[src/rtl/camera_pkg.sv]
// Shared camera-follow types: FSM state encoding and axis indices (also used by the renderer).
package camera_pkg;

    typedef enum logic [2:0] {
        IDLE,
        ERR,
        STEP,
        CLAMP,
        OUT
    } cam_state_t;

    localparam int unsigned AXIS_X = 0;
    localparam int unsigned AXIS_Y = 1;

endpackage

[src/rtl/camera_axis.sv]
// One camera axis: error, deadzone, shift-smoothed step and clamp.
// Registered stages advance only on the enables supplied by the top-level FSM.
module camera_axis
    import camera_pkg::*;
#(
    parameter int unsigned POSITION_SIZE = 12,
    parameter int          HALF          = 640,
    parameter int          DZ            = 64,
    parameter int unsigned SHIFT         = 2,
    parameter int          CAM_MIN       = 0,
    parameter int          CAM_MAX       = 1024
) (
    input  logic                            clk_in,
    input  logic                            rst_in,
    input  logic                            err_en,
    input  logic                            step_en,
    input  logic                            have_target,
    input  logic signed [POSITION_SIZE-1:0] snap,
    input  logic signed [POSITION_SIZE-1:0] cam,
    output logic signed [POSITION_SIZE-1:0] nxt_c
);

    // Two guard bits cover snap - HALF - cam and cam + step without overflow.
    localparam int unsigned EW = POSITION_SIZE + 2;

    logic signed [EW-1:0] err_q;
    logic signed [EW-1:0] step_q;
    logic signed [EW-1:0] err_c;
    logic signed [EW-1:0] mag_c;
    logic signed [EW-1:0] over_c;
    logic signed [EW-1:0] shifted_c;
    logic signed [EW-1:0] step_c;
    logic signed [EW-1:0] sum_c;

    always_comb begin
        err_c = '0;
        if (have_target) begin
            err_c = EW'(snap) - EW'(HALF) - EW'(cam);
        end
    end

    // Shift the magnitude, not the signed error, so rounding is toward zero.
    always_comb begin
        mag_c     = err_q[EW-1] ? -err_q : err_q;
        over_c    = mag_c - EW'(DZ);
        shifted_c = over_c >>> SHIFT;
        step_c    = '0;
        if (mag_c > EW'(DZ)) begin
            step_c = (shifted_c == '0) ? EW'(1) : shifted_c;
            if (err_q[EW-1]) begin
                step_c = -step_c;
            end
        end
    end

    always_comb begin
        sum_c = EW'(cam) + step_q;
        if (sum_c < EW'(CAM_MIN)) begin
            nxt_c = POSITION_SIZE'(CAM_MIN);
        end else if (sum_c > EW'(CAM_MAX)) begin
            nxt_c = POSITION_SIZE'(CAM_MAX);
        end else begin
            nxt_c = POSITION_SIZE'(sum_c);
        end
    end

    always_ff @(posedge clk_in) begin
        if (rst_in) begin
            err_q  <= '0;
            step_q <= '0;
        end else begin
            if (err_en) begin
                err_q <= err_c;
            end
            if (step_en) begin
                step_q <= step_c;
            end
        end
    end

endmodule

[src/rtl/camera_follow.sv]
// Camera follow: latches the latest centre of mass and, once per frame,
// steps the 2-axis camera offset toward it through the per-axis datapath.
module camera_follow
    import camera_pkg::*;
#(
    parameter int unsigned POSITION_SIZE = 12,
    parameter int          HALF_W        = 640,
    parameter int          HALF_H        = 360,
    parameter int          DZ_X          = 64,
    parameter int          DZ_Y          = 48,
    parameter int unsigned SHIFT         = 2,
    parameter int          CAM_X_MIN     = 0,
    parameter int          CAM_X_MAX     = 1024,
    parameter int          CAM_Y_MIN     = 0,
    parameter int          CAM_Y_MAX     = 512
) (
    input  logic                            clk_in,
    input  logic                            rst_in,
    input  logic signed [POSITION_SIZE-1:0] com_in [1:0],
    input  logic                            com_valid_in,
    input  logic                            new_frame_in,
    output logic signed [POSITION_SIZE-1:0] cam_out [1:0],
    output logic                            cam_valid_out,
    output logic                            frame_overrun_out
);

    cam_state_t                      state;
    logic signed [POSITION_SIZE-1:0] target [1:0];
    logic signed [POSITION_SIZE-1:0] snap   [1:0];
    logic                            have_target;
    logic                            snap_have;
    logic signed [POSITION_SIZE-1:0] nxt_x_c;
    logic signed [POSITION_SIZE-1:0] nxt_y_c;

    camera_axis #(
        .POSITION_SIZE(POSITION_SIZE),
        .HALF         (HALF_W),
        .DZ           (DZ_X),
        .SHIFT        (SHIFT),
        .CAM_MIN      (CAM_X_MIN),
        .CAM_MAX      (CAM_X_MAX)
    ) u_axis_x (
        .clk_in     (clk_in),
        .rst_in     (rst_in),
        .err_en     (state == ERR),
        .step_en    (state == STEP),
        .have_target(snap_have),
        .snap       (snap[AXIS_X]),
        .cam        (cam_out[AXIS_X]),
        .nxt_c      (nxt_x_c)
    );

    camera_axis #(
        .POSITION_SIZE(POSITION_SIZE),
        .HALF         (HALF_H),
        .DZ           (DZ_Y),
        .SHIFT        (SHIFT),
        .CAM_MIN      (CAM_Y_MIN),
        .CAM_MAX      (CAM_Y_MAX)
    ) u_axis_y (
        .clk_in     (clk_in),
        .rst_in     (rst_in),
        .err_en     (state == ERR),
        .step_en    (state == STEP),
        .have_target(snap_have),
        .snap       (snap[AXIS_Y]),
        .cam        (cam_out[AXIS_Y]),
        .nxt_c      (nxt_y_c)
    );

    // Target latch runs every cycle; the FSM only ever reads the frame-start snapshot.
    always_ff @(posedge clk_in) begin
        if (rst_in) begin
            state             <= IDLE;
            target[AXIS_X]    <= '0;
            target[AXIS_Y]    <= '0;
            snap[AXIS_X]      <= '0;
            snap[AXIS_Y]      <= '0;
            have_target       <= 1'b0;
            snap_have         <= 1'b0;
            cam_out[AXIS_X]   <= POSITION_SIZE'(CAM_X_MIN);
            cam_out[AXIS_Y]   <= POSITION_SIZE'(CAM_Y_MIN);
            cam_valid_out     <= 1'b0;
            frame_overrun_out <= 1'b0;
        end else begin
            cam_valid_out <= 1'b0;
            if (com_valid_in) begin
                target[AXIS_X] <= com_in[AXIS_X];
                target[AXIS_Y] <= com_in[AXIS_Y];
                have_target    <= 1'b1;
            end
            if (new_frame_in && (state != IDLE)) begin
                frame_overrun_out <= 1'b1;
            end
            case (state)
                IDLE: begin
                    if (new_frame_in) begin
                        snap[AXIS_X] <= target[AXIS_X];
                        snap[AXIS_Y] <= target[AXIS_Y];
                        snap_have    <= have_target;
                        state        <= ERR;
                    end
                end
                ERR:   state <= STEP;
                STEP:  state <= CLAMP;
                CLAMP: begin
                    cam_out[AXIS_X] <= nxt_x_c;
                    cam_out[AXIS_Y] <= nxt_y_c;
                    state           <= OUT;
                end
                OUT: begin
                    cam_valid_out <= 1'b1;
                    state         <= IDLE;
                end
                default: state <= IDLE;
            endcase
        end
    end

endmodule
[config.mk]
export PLATFORM = asap7
export DESIGN_NAME = camera_follow
export DESIGN_NICKNAME = d
export VERILOG_FILES = /design/src/rtl/camera_pkg.sv /design/src/rtl/camera_axis.sv /design/src/rtl/camera_follow.sv
export SDC_FILE = /design/constraint.sdc
export NUM_CORES = 1
export LEC_CHECK = 0
export ABC_CLOCK_PERIOD_IN_PS = 510
export BUFFER_PORTS_ARGS = -buffer_cell BUFx2_ASAP7_75t_R
export CAP_MARGIN = 0
export CORE_UTILIZATION = 40
export CORNER = BC
export CTS_CLUSTER_SIZE = 12
export DETAILED_ROUTE_END_ITERATION = 10
export HOLD_SLACK_MARGIN = 2.0
export PLACE_DENSITY = 0.67
export SLEW_MARGIN = 20
export SYNTH_ARGS = -nofsm -noshare
export SYNTH_HDL_FRONTEND = slang
export SYNTH_SLANG_ARGS = --single-unit
[constraint.sdc]
# times in ps, capacitances in fF
create_clock -name clk_in -period 510 [get_ports clk_in]
set_input_delay 102 -clock clk_in [delete_from_list [all_inputs] [get_ports clk_in]]
set_output_delay 102 -clock clk_in [all_outputs]
set_load 0.5 [all_outputs]
# Yosys cells after proc, flatten, opt, wreduce, memory -nomap -nowiden
# Memories as Yosys holds them, arrays and structs flattened.
# Cells that the tools add are included.
# W data, S select, Z words.
# op_classes
magnitude_cmp	6
bitwise_logic	4
add_sub_neg	12
n_mux	30
n_reduce_logical	6
eq_ne	5
# op_table
cell	n
$mux W14	10
$mux W12	8
$neg A14 Y14	4
$add A12 B14 Y14	2
$logic_not A14 Y1	2
$lt A14 B1 Y1 const B	2
$sub A13 B12 Y14	2
$gt A14 B11 Y1 const B	1
$gt A14 B12 Y1 const B	1
$gt A14 B7 Y1 const B	1
$gt A14 B8 Y1 const B	1
$sub A14 B7 Y14 const B	1
$sub A14 B8 Y14 const B	1
$sub A12 B10 Y13 const B	1
$sub A12 B11 Y13 const B	1
$pmux W3 S4	1
$mux W1	10
$eq A3 B2 Y1 const B	2
$or A1 B1 Y1	4
$eq A3 B1 Y1 const B	1
$eq A3 B3 Y1 const B	1
$logic_not A3 Y1	1
$mux W3	1
$reduce_bool A3 Y1	1
3 further kinds	3
# word_totals
reg_bits	87
out_inout_bits	26
word_cells	76
in_bits	28
ram_bits	48
n_memories	2
# mem_list
name	depth	word_bits	read_ports	rd_ports_with_merged_regs	write_ports	line	source
snap	2	12	2	0	2	camera_follow.sv:29	logic signed [POSITION_SIZE-1:0] snap [1:0];
target	2	12	2	0	2	camera_follow.sv:28	logic signed [POSITION_SIZE-1:0] target [1:0];

# Logic depth before layout (Yosys ltp)
# Gate-level depths: netlist of the first run.
# logic_depth
ltp_word	8
ltp_mapped	21
depth_no_buf	21

# By module
# Synthesis of the first run repeated with hierarchy kept, for this count alone.
# hier_totals
cells_unflattened	1101
area_unflattened_um2	140.755
# modules_own_cells
module	instances	seq_area_each_um2	cells_per_inst	area_per_inst_um2
camera_axis (u_axis_y)	1	7.582	424	51.045
camera_axis (u_axis_x)	1	7.582	378	46.000
camera_follow	1	23.036	299	43.711

# Worst setup path after synthesis of the first run
# No wires, ideal clock.
# synth_timing
kind	register to register
start	reg cam_out[1] in the netlist's numbering
end	reg u_axis_x.err_q[12]
t_arrival_ps	397.1
path_slack_ps	101.3
stages_incl_launch_ff	22
setup_ps	11.6
required_time_ps	498.4
path_buffers	0
synth_period_minus_slack_ps	408.7
cell_sequence	DFFHQNx1 > XOR2x2 > AO21x1 > FAx1 > OA21x2 > AO21x1 > AO22x1 > INVx1 > OR2x2 > AO21x1 > AO21x1 > OAI21x1 > FAx1 > INVx1 > MAJx2 > AO22x1 > MAJx2 > OR3x1 > INVx1 > OR3x1 > OA21x2 > NOR2x1
# synth_via
elab_chain_len	2
# synth_rtl
element	line	source
from (decl)	camera_follow.sv:22	output logic signed [POSITION_SIZE-1:0] cam_out [1:0],
from (signal, indexed assignment)	camera_follow.sv:81	cam_out[AXIS_X] <= POSITION_SIZE'(CAM_X_MIN);
from (signal, indexed assignment)	camera_follow.sv:82	cam_out[AXIS_Y] <= POSITION_SIZE'(CAM_Y_MIN);
from (signal, indexed assignment)	camera_follow.sv:107	cam_out[AXIS_X] <= nxt_x_c;
$sub A13 B12 Y14	camera_axis.sv:38	err_c = EW'(snap) - EW'(HALF) - EW'(cam);
$mux W14	camera_axis.sv:37	if (have_target) begin
to (signal assigned)	camera_axis.sv:73	err_q <= err_c;
to (decl)	camera_axis.sv:26	logic signed [EW-1:0] err_q;
# Every way passes these cells.
# A chain may end at the register's enable or synchronous reset.

# Worst setup path after layout of the first run
# Same ends and word-level chain as after synthesis.

==> flow_summary.yaml, run 1 <==
finish:
  drive_gt1_frac: 0.384
  antenna_cells: 0
  final_cell_mix: "DFFHQNx1 (128), XNOR2x2 (77), NAND2x1 (76)"
  area_delta_synth_final_pct: 5.77
  nNetsFinal: 1111
  n_fill_cell: 1701
  final_common_cell: "DFFHQNx1"
  ff_latch_area_um2: 37.3
  multi_input_area_um2: 92.4
  stdcell_count: 1218
clocking:
  cts_buffer_depth: 2
  h-tree-depth: 4
  ctsHoldBuffers: 0
  numCtsBuffers: 17
  cts_tree: "done"
  post_cts_resized: 0
  cts.clk_slew.worst_paths_ps: 13
  clock_latency_ps: 65
  cts_num_sinks: 128
  cts_root_buf: "BUFx4"
  postCtsSetupBuffers: 0
global_routing:
  overflow: 0
  grt_usage: 0.0766
  grt_max_degree: 48
  grt_pass1_vias: 8390
  grt_pass1_wl_mm: 4.26
sta:
  whs_ps: 32.2
  hold_viol: 0
  slew_violations: 0
  rsz0062_at_grt: "no"
  min_period_ps: 419
  fin_crit_sh: 0.823
  clock_skew_ps: 6.38
  worst_slew_pin_slew_ps: 231
  setup_violations: 0
  fmax_ghz: 2.38
  tns_ps: 0
  relSlewSlack: 0.278
logic_synthesis:
  yosys.area.top_type_share: 0.267
  ys_ff_latch: 128
  synth_ff_type: "DFFHQNx1"
  syn_inst: 1078
  synth_sequential_area_ratio: 0.267
  syn_area_um2: 140
  async_flop_share: 0
  avgSynthCellArea_um2: 0.130
  yosys.area_share.xor_xnor: 0.137
  synth_area_leader_cell: "DFFHQNx1"
  synthSimpleGateAreaFrac: 0.221
  synth_comb_area_leader: "compound AO/OA/AOI/OAI gates"
  synth_cell_types: 48
  synth_compound_area_frac: 0.265
  yosysWarnings: 1
  synth-adder-area-share: 0.0373
  synth.area.top_cells: "DFFHQNx1 (27%), XNOR2x2 (8.8%), OAI22x1 (6.8%)"
floorplanning:
  dieHeight_um: 20.7
  core_area_um2: 342
  dieArea_um2: 428
  fp-row-count: 68
  start_util: 0.409
  die_w_um: 20.7
  io_pins: 54
placement:
  dp.cells: 1186
  hpwl_mm: 2.09
  place.gp.congestion: 0.580
  port_buffers: 50
drt:
  dr_wl_m3_mm: 1.25
  wl_mm: 2.72
  wl_m4_um: 225
  routed_via_density: 7.76
  vias: 9451
  wl_m2_mm: 1.20
  routedWlPerCell_um: 2.23
  drt_first_pass_iters: 4
  ant_nets: 0
  drt-initial-drc-count: 185
  drc_errors: 0
critical_path:
  required_ps: 561
  worstPathArrival_ps: 470
  r2r-start: "cam_out[1]$_SDFFE_PP0P_"
  reg2reg_depth: 21
  r2r_end: "u_axis_x.err_q[12]$_SDFFE_PP0P_"
  critPathKind: "flop to flop"
  cp-end-kind: "flop"
  crit_path_start_kind: "flop"
  cp_max_fo: 4
  r2r_setup_slack_ps: 91
min_path:
  hold_class: "flop to flop"
  hold_depth: 1
  min_from: "target[0][10]$_SDFFCE_PN0P_"
  hold_path_end: "snap[0][10]$_SDFFCE_PN0P_"
power:
  p_leak_nw: 101
  p_per_area_nw_per_um2: 7390
  ir_drop_v: 0.00304
run:
  cap_violations: 0
status:
  status: "completed"
-- worst max-delay path: stages, from the launching register on --
cell and delay, ps:
DFFHQNx1 47, XOR2x2 27, AO21x1 19, FAx1 35
OA21x2 26, AO21x1 11, AO22x1 15, INVx1 14
OR2x2 20, AO21x1 14, AO21x1 17, OAI21x1 8
FAx1 15, INVx1 15, MAJx2 19, AO22x1 22
MAJx2 22, OR3x1 12, INVx1 5, OR3x1 20
OA21x2 14, NOR2x1 7
-- where the power goes --
part	internal, W	total [W]	switching, W
logic	0.0000891	0.000178	0.0000889
registers	0.000399	0.000421	0.0000220
clock network	0.000323	0.000495	0.000172
total	0.000811	0.00109	0.000283
-- flip-flops by register name, indices dropped and copies added (netlist names) --
register,flops
u_axis_y.step_q,12
cam_valid_out,1
u_axis_x.err_q,14
have_target,1
target,24
frame_overrun_out,1
u_axis_x.step_q,12
snap,24
snap_have,1
cam_out,21
state,3
u_axis_y.err_q,14
-- cell usage after synthesis, types with 8 or more instances --
cell,number
AND4x1,11
NAND2x1,76
INVx1,75
OR5x1,8
AOI21x1,17
OA211x2,32
AO31x2,8
AND3x1,32
BUFx2,80
MAJx2,18
OR2x2,30
OAI22x1,65
AO22x1,8
OAI21x1,12
NOR2x1,49
XNOR2x2,77
FAx1,14
AO221x1,11
XOR2x2,35
AND2x2,65
OR3x1,34
AO21x1,68
DFFHQNx1,128
OR4x1,10
OA21x2,42
AND5x1,9
AOI211x1,11
-- metal layers --
metal	up-vias	GRT usage	part of all wire
M2	5329	0.194	0.44
M7	-	0	0
M4	35	0.0223	0.083
M1	3699	-	-
M5	0	0.0163	0.013
M6	0	0	0
M3	388	0.141	0.46
-- final cells by class --
cell class	instances	area share
well taps	136	0.0268
multi-input cells	786	0.625
clock buffers	26	0.0384
flip-flops and latches	128	0.252
repair buffers	58	0.0294
tie cells	3	0.000887
clock inverters	6	0.00532
inverters	75	0.0222
-- metrics by stage --
step | util | total power [W] | setup WS (ps) | area, um2
global route | 0.433 | 0.00112 | 74.8 | 148
floorplan | - | 0.000595 | 101 | 140
CTS | 0.433 | 0.00110 | 91.5 | 148
global placement | 0.414 | 0.000609 | 89.9 | 141
finish | 0.433 | 0.00109 | 90.5 | 148
detailed placement | 0.414 | 0.000611 | 88.5 | 141
-- cell families (layout without fill, tap and decap cells) --
group,count (synthesis),in the layout
and+or+nand+nor,336,336
AOI/OAI and AO/OA,299,299
buffers and inverters,163,165
DFF,128,128
xor gates and xnor gates,119,119
adders and majority gates,32,32
other,1,3
-- worst max path at each step --
stage | from | endpoint | slack (ps) | cells after the start
6_report | cam_out[1]$_SDFFE_PP0P_ | u_axis_x.err_q[12]$_SDFFE_PP0P_ | 91 | 21
4_1_cts | cam_out[1]$_SDFFE_PP0P_ | u_axis_x.err_q[12]$_SDFFE_PP0P_ | 91 | 21
2_1_floorplan | cam_out[1]$_SDFFE_PP0P_ | u_axis_x.err_q[12]$_SDFFE_PP0P_ | 101 | 21
3_3_place_gp | cam_out[1]$_SDFFE_PP0P_ | u_axis_x.err_q[12]$_SDFFE_PP0P_ | 90 | 21
3_5_place_dp | cam_out[1]$_SDFFE_PP0P_ | u_axis_x.err_q[12]$_SDFFE_PP0P_ | 88 | 21
5_1_grt | cam_out[1]$_SDFFE_PP0P_ | u_axis_x.err_q[12]$_SDFFE_PP0P_ | 75 | 21
Power figures use the tool's default switching activity.
==> run 2, diff against run 1 <==
--- a/config.mk
+++ b/config.mk
@@ -5,7 +5,8 @@
 export SDC_FILE = /design/constraint.sdc
 export NUM_CORES = 1
 export LEC_CHECK = 0
-export ABC_CLOCK_PERIOD_IN_PS = 510
+export ABC_AREA = 1
+export ABC_CLOCK_PERIOD_IN_PS = 370
 export BUFFER_PORTS_ARGS = -buffer_cell BUFx2_ASAP7_75t_R
 export CAP_MARGIN = 0
 export CORE_UTILIZATION = 40
@@ -13,7 +14,7 @@
 export CTS_CLUSTER_SIZE = 12
 export DETAILED_ROUTE_END_ITERATION = 10
 export HOLD_SLACK_MARGIN = 2.0
-export PLACE_DENSITY = 0.67
+export PLACE_DENSITY = 0.69
 export SLEW_MARGIN = 20
 export SYNTH_ARGS = -nofsm -noshare
 export SYNTH_HDL_FRONTEND = slang
==> constraint.sdc (replaced) <==
# times in ps, capacitances in fF
create_clock -name clk_in -period 370 [get_ports clk_in]
set_input_delay 74 -clock clk_in [delete_from_list [all_inputs] [get_ports clk_in]]
set_output_delay 74 -clock clk_in [all_outputs]
set_load 0.5 [all_outputs]
==> flow_summary.yaml, run 2 <==
status:
  status: "completed"
clocking:
  numCtsBuffers: 17
  cts_root_buf: "BUFx4"
  ctsHoldBuffers: 0
  cts_tree: "done"
  cts.clk_slew.worst_paths_ps: 11
  clock_latency_ps: 65
  cts_buffer_depth: 2
  h-tree-depth: 4
  cts_num_sinks: 128
sta:
  whs_ps: 20.9
  fmax_ghz: 2.80
  worst_slew_pin_slew_ps: 170
  clock_skew_ps: 7.89
  hold_viol: 0
  worst_slack_ps: 12.2
  slew_violations: 0
  min_period_ps: 358
  rsz0062_at_grt: "yes"
  setup_violations: 0
  relSlewSlack: 0.470
  fin_crit_sh: 0.967
finish:
  drive_gt1_frac: 0.280
  antenna_cells: 0
  reg_top3: "snap: 24 flops, target: 24 flops, cam_out: 21 flops"
  finalInstanceArea_um2: 147
  final_core_util: 0.435
  area_delta_synth_final_pct: 7.55
  nNetsFinal: 1202
  final_common_cell: "INVx1"
  final_cell_mix: "INVx1 (162), DFFHQNx1 (128), NOR2x1 (98)"
logic_synthesis:
  syn_inst: 1128
  yosys.area.top_type_share: 0.273
  syn_area_um2: 137
  synth_comb_area_leader: "compound AO/OA/AOI/OAI gates"
  synth.area.top_cells: "DFFHQNx1 (27%), XOR2x2 (8.5%), AOI21x1 (7.3%)"
  synthSimpleGateAreaFrac: 0.229
  yosys.area_share.xor_xnor: 0.113
  avgSynthCellArea_um2: 0.121
  synth_cell_types: 41
  ys_ff_latch: 128
  synth_ff_type: "DFFHQNx1"
  async_flop_share: 0
  yosysMostFrequentCell: "INVx1"
  synth_compound_area_frac: 0.269
  yosysWarnings: 1
  synth_sequential_area_ratio: 0.273
  synth-adder-area-share: 0.0267
  synth_commonest_cells: "INVx1 (163), DFFHQNx1 (128), AO21x1 (98), NOR2x1 (98), AOI21x1 (86)"
  synth_area_leader_cell: "DFFHQNx1"
critical_path:
  crit_buf_inv: 3
  path_cells: "XOR2x2 -> AO21x2 -> FAx1 -> MAJx2 -> INVx2 -> MAJx2 -> OAI21x1 -> AO32x1 -> FAx1 -> INVx1 -> FAx1 -> INVx1 -> AO32x1 -> XOR2x2 -> NOR2x1 -> AO21x1 -> AND2x2"
  critical-path-top-delay-family: "adder cells"
  critPathKind: "flop to flop"
  required_ps: 426
  r2r_setup_slack_ps: 12
  path_common_cell: "FAx1"
  critPathSlowestCell: "DFFHQNx1"
  slowest_delay_ps: 41
  crit_path_start_kind: "flop"
  cp-end-kind: "flop"
  worstPathArrival_ps: 414
  cp_max_fo: 3
drt:
  wl_mm: 2.52
  vias: 8949
  routedWlPerCell_um: 1.92
  ant_nets: 0
  drc_errors: 0
  drt_first_pass_iters: 4
  routed_via_density: 6.84
  drt-initial-drc-count: 196
placement:
  port_buffers: 50
  place_ws_ps: 5.42
  place_area_um2: 141
  place.gp.congestion: 0.577
  hpwl_mm: 1.99
global_routing:
  grt_pass1_vias: 8476
  overflow: 0
  grt_pass1_wl_mm: 4.09
  grt_max_degree: 49
  grt_usage: 0.0760
floorplanning:
  io_pins: 54
  start_util: 0.404
  die_w_um: 20.5
  dieArea_um2: 419
  dieHeight_um: 20.5
  fp-row-count: 68
  core_area_um2: 338
power:
  p_leak_nw: 99.2
  p_per_area_nw_per_um2: 8970
  power_w: 0.00132
  ir_drop_v: 0.00328
min_path:
  hold_class: "primary input to flop"
run:
  cap_violations: 0
[run 2: area by class of cell]
cell class	count	area (um2)
clock inverters	6	0.467
fillers	1648	191
repair buffers	68	5.22
multi-input cells	772	87.2
tie cells	3	0.131
inverters	170	7.65
flip-flops and latches	128	37.3
well taps	136	3.97
clock buffers	26	4.97
[run 2: final timing paths]
path	start	to	cells after the start
worst min-delay path	com_in[23]	target[0][23]$_SDFFCE_PN0P_	2
worst max register to register	cam_out[1]$_SDFFE_PP0P_	u_axis_x.err_q[11]$_SDFFE_PP0P_	17
worst max-delay path	cam_out[1]$_SDFFE_PP0P_	u_axis_x.err_q[11]$_SDFFE_PP0P_	17
worst min register to register	target[0][10]$_SDFFCE_PN0P_	snap[0][10]$_SDFFCE_PN0P_	2
[run 2: cell families after synthesis]
group	count (synthesis)
AO/OA/AOI/OAI	334
AND/OR/NAND/NOR	322
buffers and inverters	227
flip-flops	128
XOR/XNOR	96
adder cells (fa/ha/maj)	20
other	1
[run 2: per-layer routing]
metal	routed length [um]	share of wire	GRT usage
M2	1110	0.44	0.184
M3	1190	0.47	0.150
M4	151	0.060	0.0156
M5	59	0.023	0.0206
M6	0	0	0
M7	0	0	0
[run 2: power by group]
| part | internal, W | switching, W |
|---|---|---|
| Combinational | 0.0000675 | 0.0000994 |
| Sequential | 0.000543 | 0.0000117 |
| Clock | 0.000375 | 0.000221 |
[run 2: metrics by stage]
stage | instances | setup TNS, ps
6_report | 1309 | 0
5_1_grt | 1309 | -1.22
4_1_cts | 1305 | 0
3_5_place_dp | 1273 | 0
3_3_place_gp | 1273 | 0
2_1_floorplan | 1130 | 0
[run 2: timing repair]
action,CTS,global route
resized for setup,0,2
hold endpoints to repair,0,0
endpoints found under the setup margin,0,1
setup buffers,0,4
==> run 3, diff against run 2 <==
--- a/config.mk
+++ b/config.mk
@@ -11,6 +11,7 @@
 export CAP_MARGIN = 0
 export CORE_UTILIZATION = 40
 export CORNER = BC
+export CTS_BUF_LIST = BUFx4_ASAP7_75t_R BUFx8_ASAP7_75t_R
 export CTS_CLUSTER_SIZE = 12
 export DETAILED_ROUTE_END_ITERATION = 10
 export HOLD_SLACK_MARGIN = 2.0
==> flow_summary.yaml, run 3 (synthesis gave the netlist of run 2 again) <==
finish:
  area_delta_synth_final_pct: 6.94
  final_cell_mix: "INVx1 (163), DFFHQNx1 (128), NOR2x1 (98)"
  drive_gt1_frac: 0.280
  n_fill_cell: 1644
  nNetsFinal: 1202
  finalInstanceArea_um2: 146
  antenna_cells: 0
  reg_top3: "snap: 24 flops, target: 24 flops, cam_out: 21 flops"
  final_common_cell: "INVx1"
global_routing:
  grt_pass1_wl_mm: 4.10
  grt_pass1_vias: 8472
  grt_usage: 0.0761
  overflow: 0
  grt_max_degree: 49
clocking:
  cts_buffer_depth: 2
  cts.clk_slew.worst_paths_ps: 12
  ctsHoldBuffers: 0
  numCtsBuffers: 17
  clock_latency_ps: 61
  h-tree-depth: 4
  cts_root_buf: "BUFx4"
  cts_num_sinks: 128
  cts_tree: "done"
sta:
  hold_viol: 0
  fmax_ghz: 2.79
  relSlewSlack: 0.452
  rsz0062_at_grt: "no"
  tns_ps: 0
  setup_violations: 0
  worst_slack_ps: 11.1
  min_period_ps: 359
  fin_crit_sh: 0.970
  clock_skew_ps: 7.69
  slew_violations: 0
  worst_slew_pin_slew_ps: 175
critical_path:
  worstPathArrival_ps: 411
  r2r_end: "u_axis_x.err_q[11]$_SDFFE_PP0P_"
  critical-path-top-delay-family: "adder cells"
  crit_path_start_kind: "flop"
  required_ps: 422
  reg2reg_depth: 17
  critPathSlowestCell: "DFFHQNx1"
  critPathKind: "flop to flop"
  r2r-start: "cam_out[1]$_SDFFE_PP0P_"
  slowest_delay_ps: 41
  cp_max_fo: 3
  r2r_setup_slack_ps: 11
  crit_buf_inv: 3
  startpoint: "cam_out[1]$_SDFFE_PP0P_"
  cp-end-kind: "flop"
  path_cells: "XOR2x2 -> AO21x2 -> FAx1 -> MAJx2 -> INVx1 -> MAJx2 -> OAI21x1 -> AO32x1 -> FAx1 -> INVx1 -> FAx1 -> INVx1 -> AO32x1 -> XOR2x2 -> NOR2x1 -> AO21x1 -> AND2x2"
min_path:
  min_from: "com_in[16]"
  hold_depth: 2
  hold_path_end: "target[0][16]$_SDFFCE_PN0P_"
  hold_class: "primary input to flop"
run:
  cap_violations: 0
floorplanning:
  die_w_um: 20.5
  fp-row-count: 68
  dieHeight_um: 20.5
  io_pins: 54
  dieArea_um2: 419
  start_util: 0.404
  core_area_um2: 338
power:
  p_per_area_nw_per_um2: 8330
  ir_drop_v: 0.00289
  p_leak_nw: 98.1
drt:
  wl_mm: 2.51
  drc_errors: 0
  vias: 8928
  drt-initial-drc-count: 211
  routedWlPerCell_um: 1.92
  ant_nets: 0
  drt_first_pass_iters: 4
  routed_via_density: 6.82
status:
  status: "completed"
placement:
  place_area_um2: 141
  place.gp.congestion: 0.577
  port_buffers: 50
  hpwl_mm: 1.99
  place_ws_ps: 5.42
[run 3: how the worst max path moves through the flow]
stage	endpoint	slack [ps]	cells after the start
2_1_floorplan	u_axis_x.err_q[11]$_SDFFE_PP0P_	6	17
5_1_grt	u_axis_x.err_q[11]$_SDFFE_PP0P_	0.09	17
4_1_cts	u_axis_x.err_q[11]$_SDFFE_PP0P_	2	17
3_5_place_dp	u_axis_x.err_q[11]$_SDFFE_PP0P_	5	17
3_3_place_gp	u_axis_x.err_q[11]$_SDFFE_PP0P_	8	17
6_report	u_axis_x.err_q[11]$_SDFFE_PP0P_	11	17
[run 3: area by class of cell]
class,instances,area (um2),area share
Tie cell,3,0.131,0.000898
Multi-Input combinational cell,772,87.2,0.597
Clock inverter,8,0.642,0.00439
Sequential cell,128,37.3,0.255
Inverter,170,7.64,0.0523
Tap cell,136,3.97,0.0271
Clock buffer,24,3.98,0.0272
Timing Repair Buffer,68,5.22,0.0357
[run 3: per-stage QoR]
| stage | utilization | std cells | hold WS [ps] | power [W] |
|---|---|---|---|---|
| global placement | 0.417 | 1273 | 43.0 | 0.000734 |
| CTS | 0.431 | 1305 | 23.2 | 0.00122 |
| global route | 0.432 | 1309 | 20.5 | 0.00125 |
| detailed placement | 0.417 | 1273 | 42.9 | 0.000735 |
| finish | 0.432 | 1309 | 24.6 | 0.00122 |
| floorplan | - | 1130 | 41.8 | 0.000718 |
[run 3: what timing repair did]
action | CTS | global route
setup buffers | 0 | 4
gates resized for setup | 0 | 1
endpoints found under the setup margin | 0 | 1
hold endpoints to repair | 0 | 0
[run 3: report_power, final]
part / internal (W) / switching (W) / total [W]
logic: 0.0000675 / 0.0000993 / 0.000167
registers: 0.000542 / 0.0000116 / 0.000554
clock network: 0.000287 / 0.000210 / 0.000497
[run 3: metal layers]
layer  global-route usage  wire, um  vias to the layer above
M7                      0         0                        -
M6                      0         0                        0
M5                 0.0206        58                        0
M4                 0.0156       163                       39
M3                  0.150      1200                      305
M2                  0.184      1090                     4891
M1                      -         -                     3693
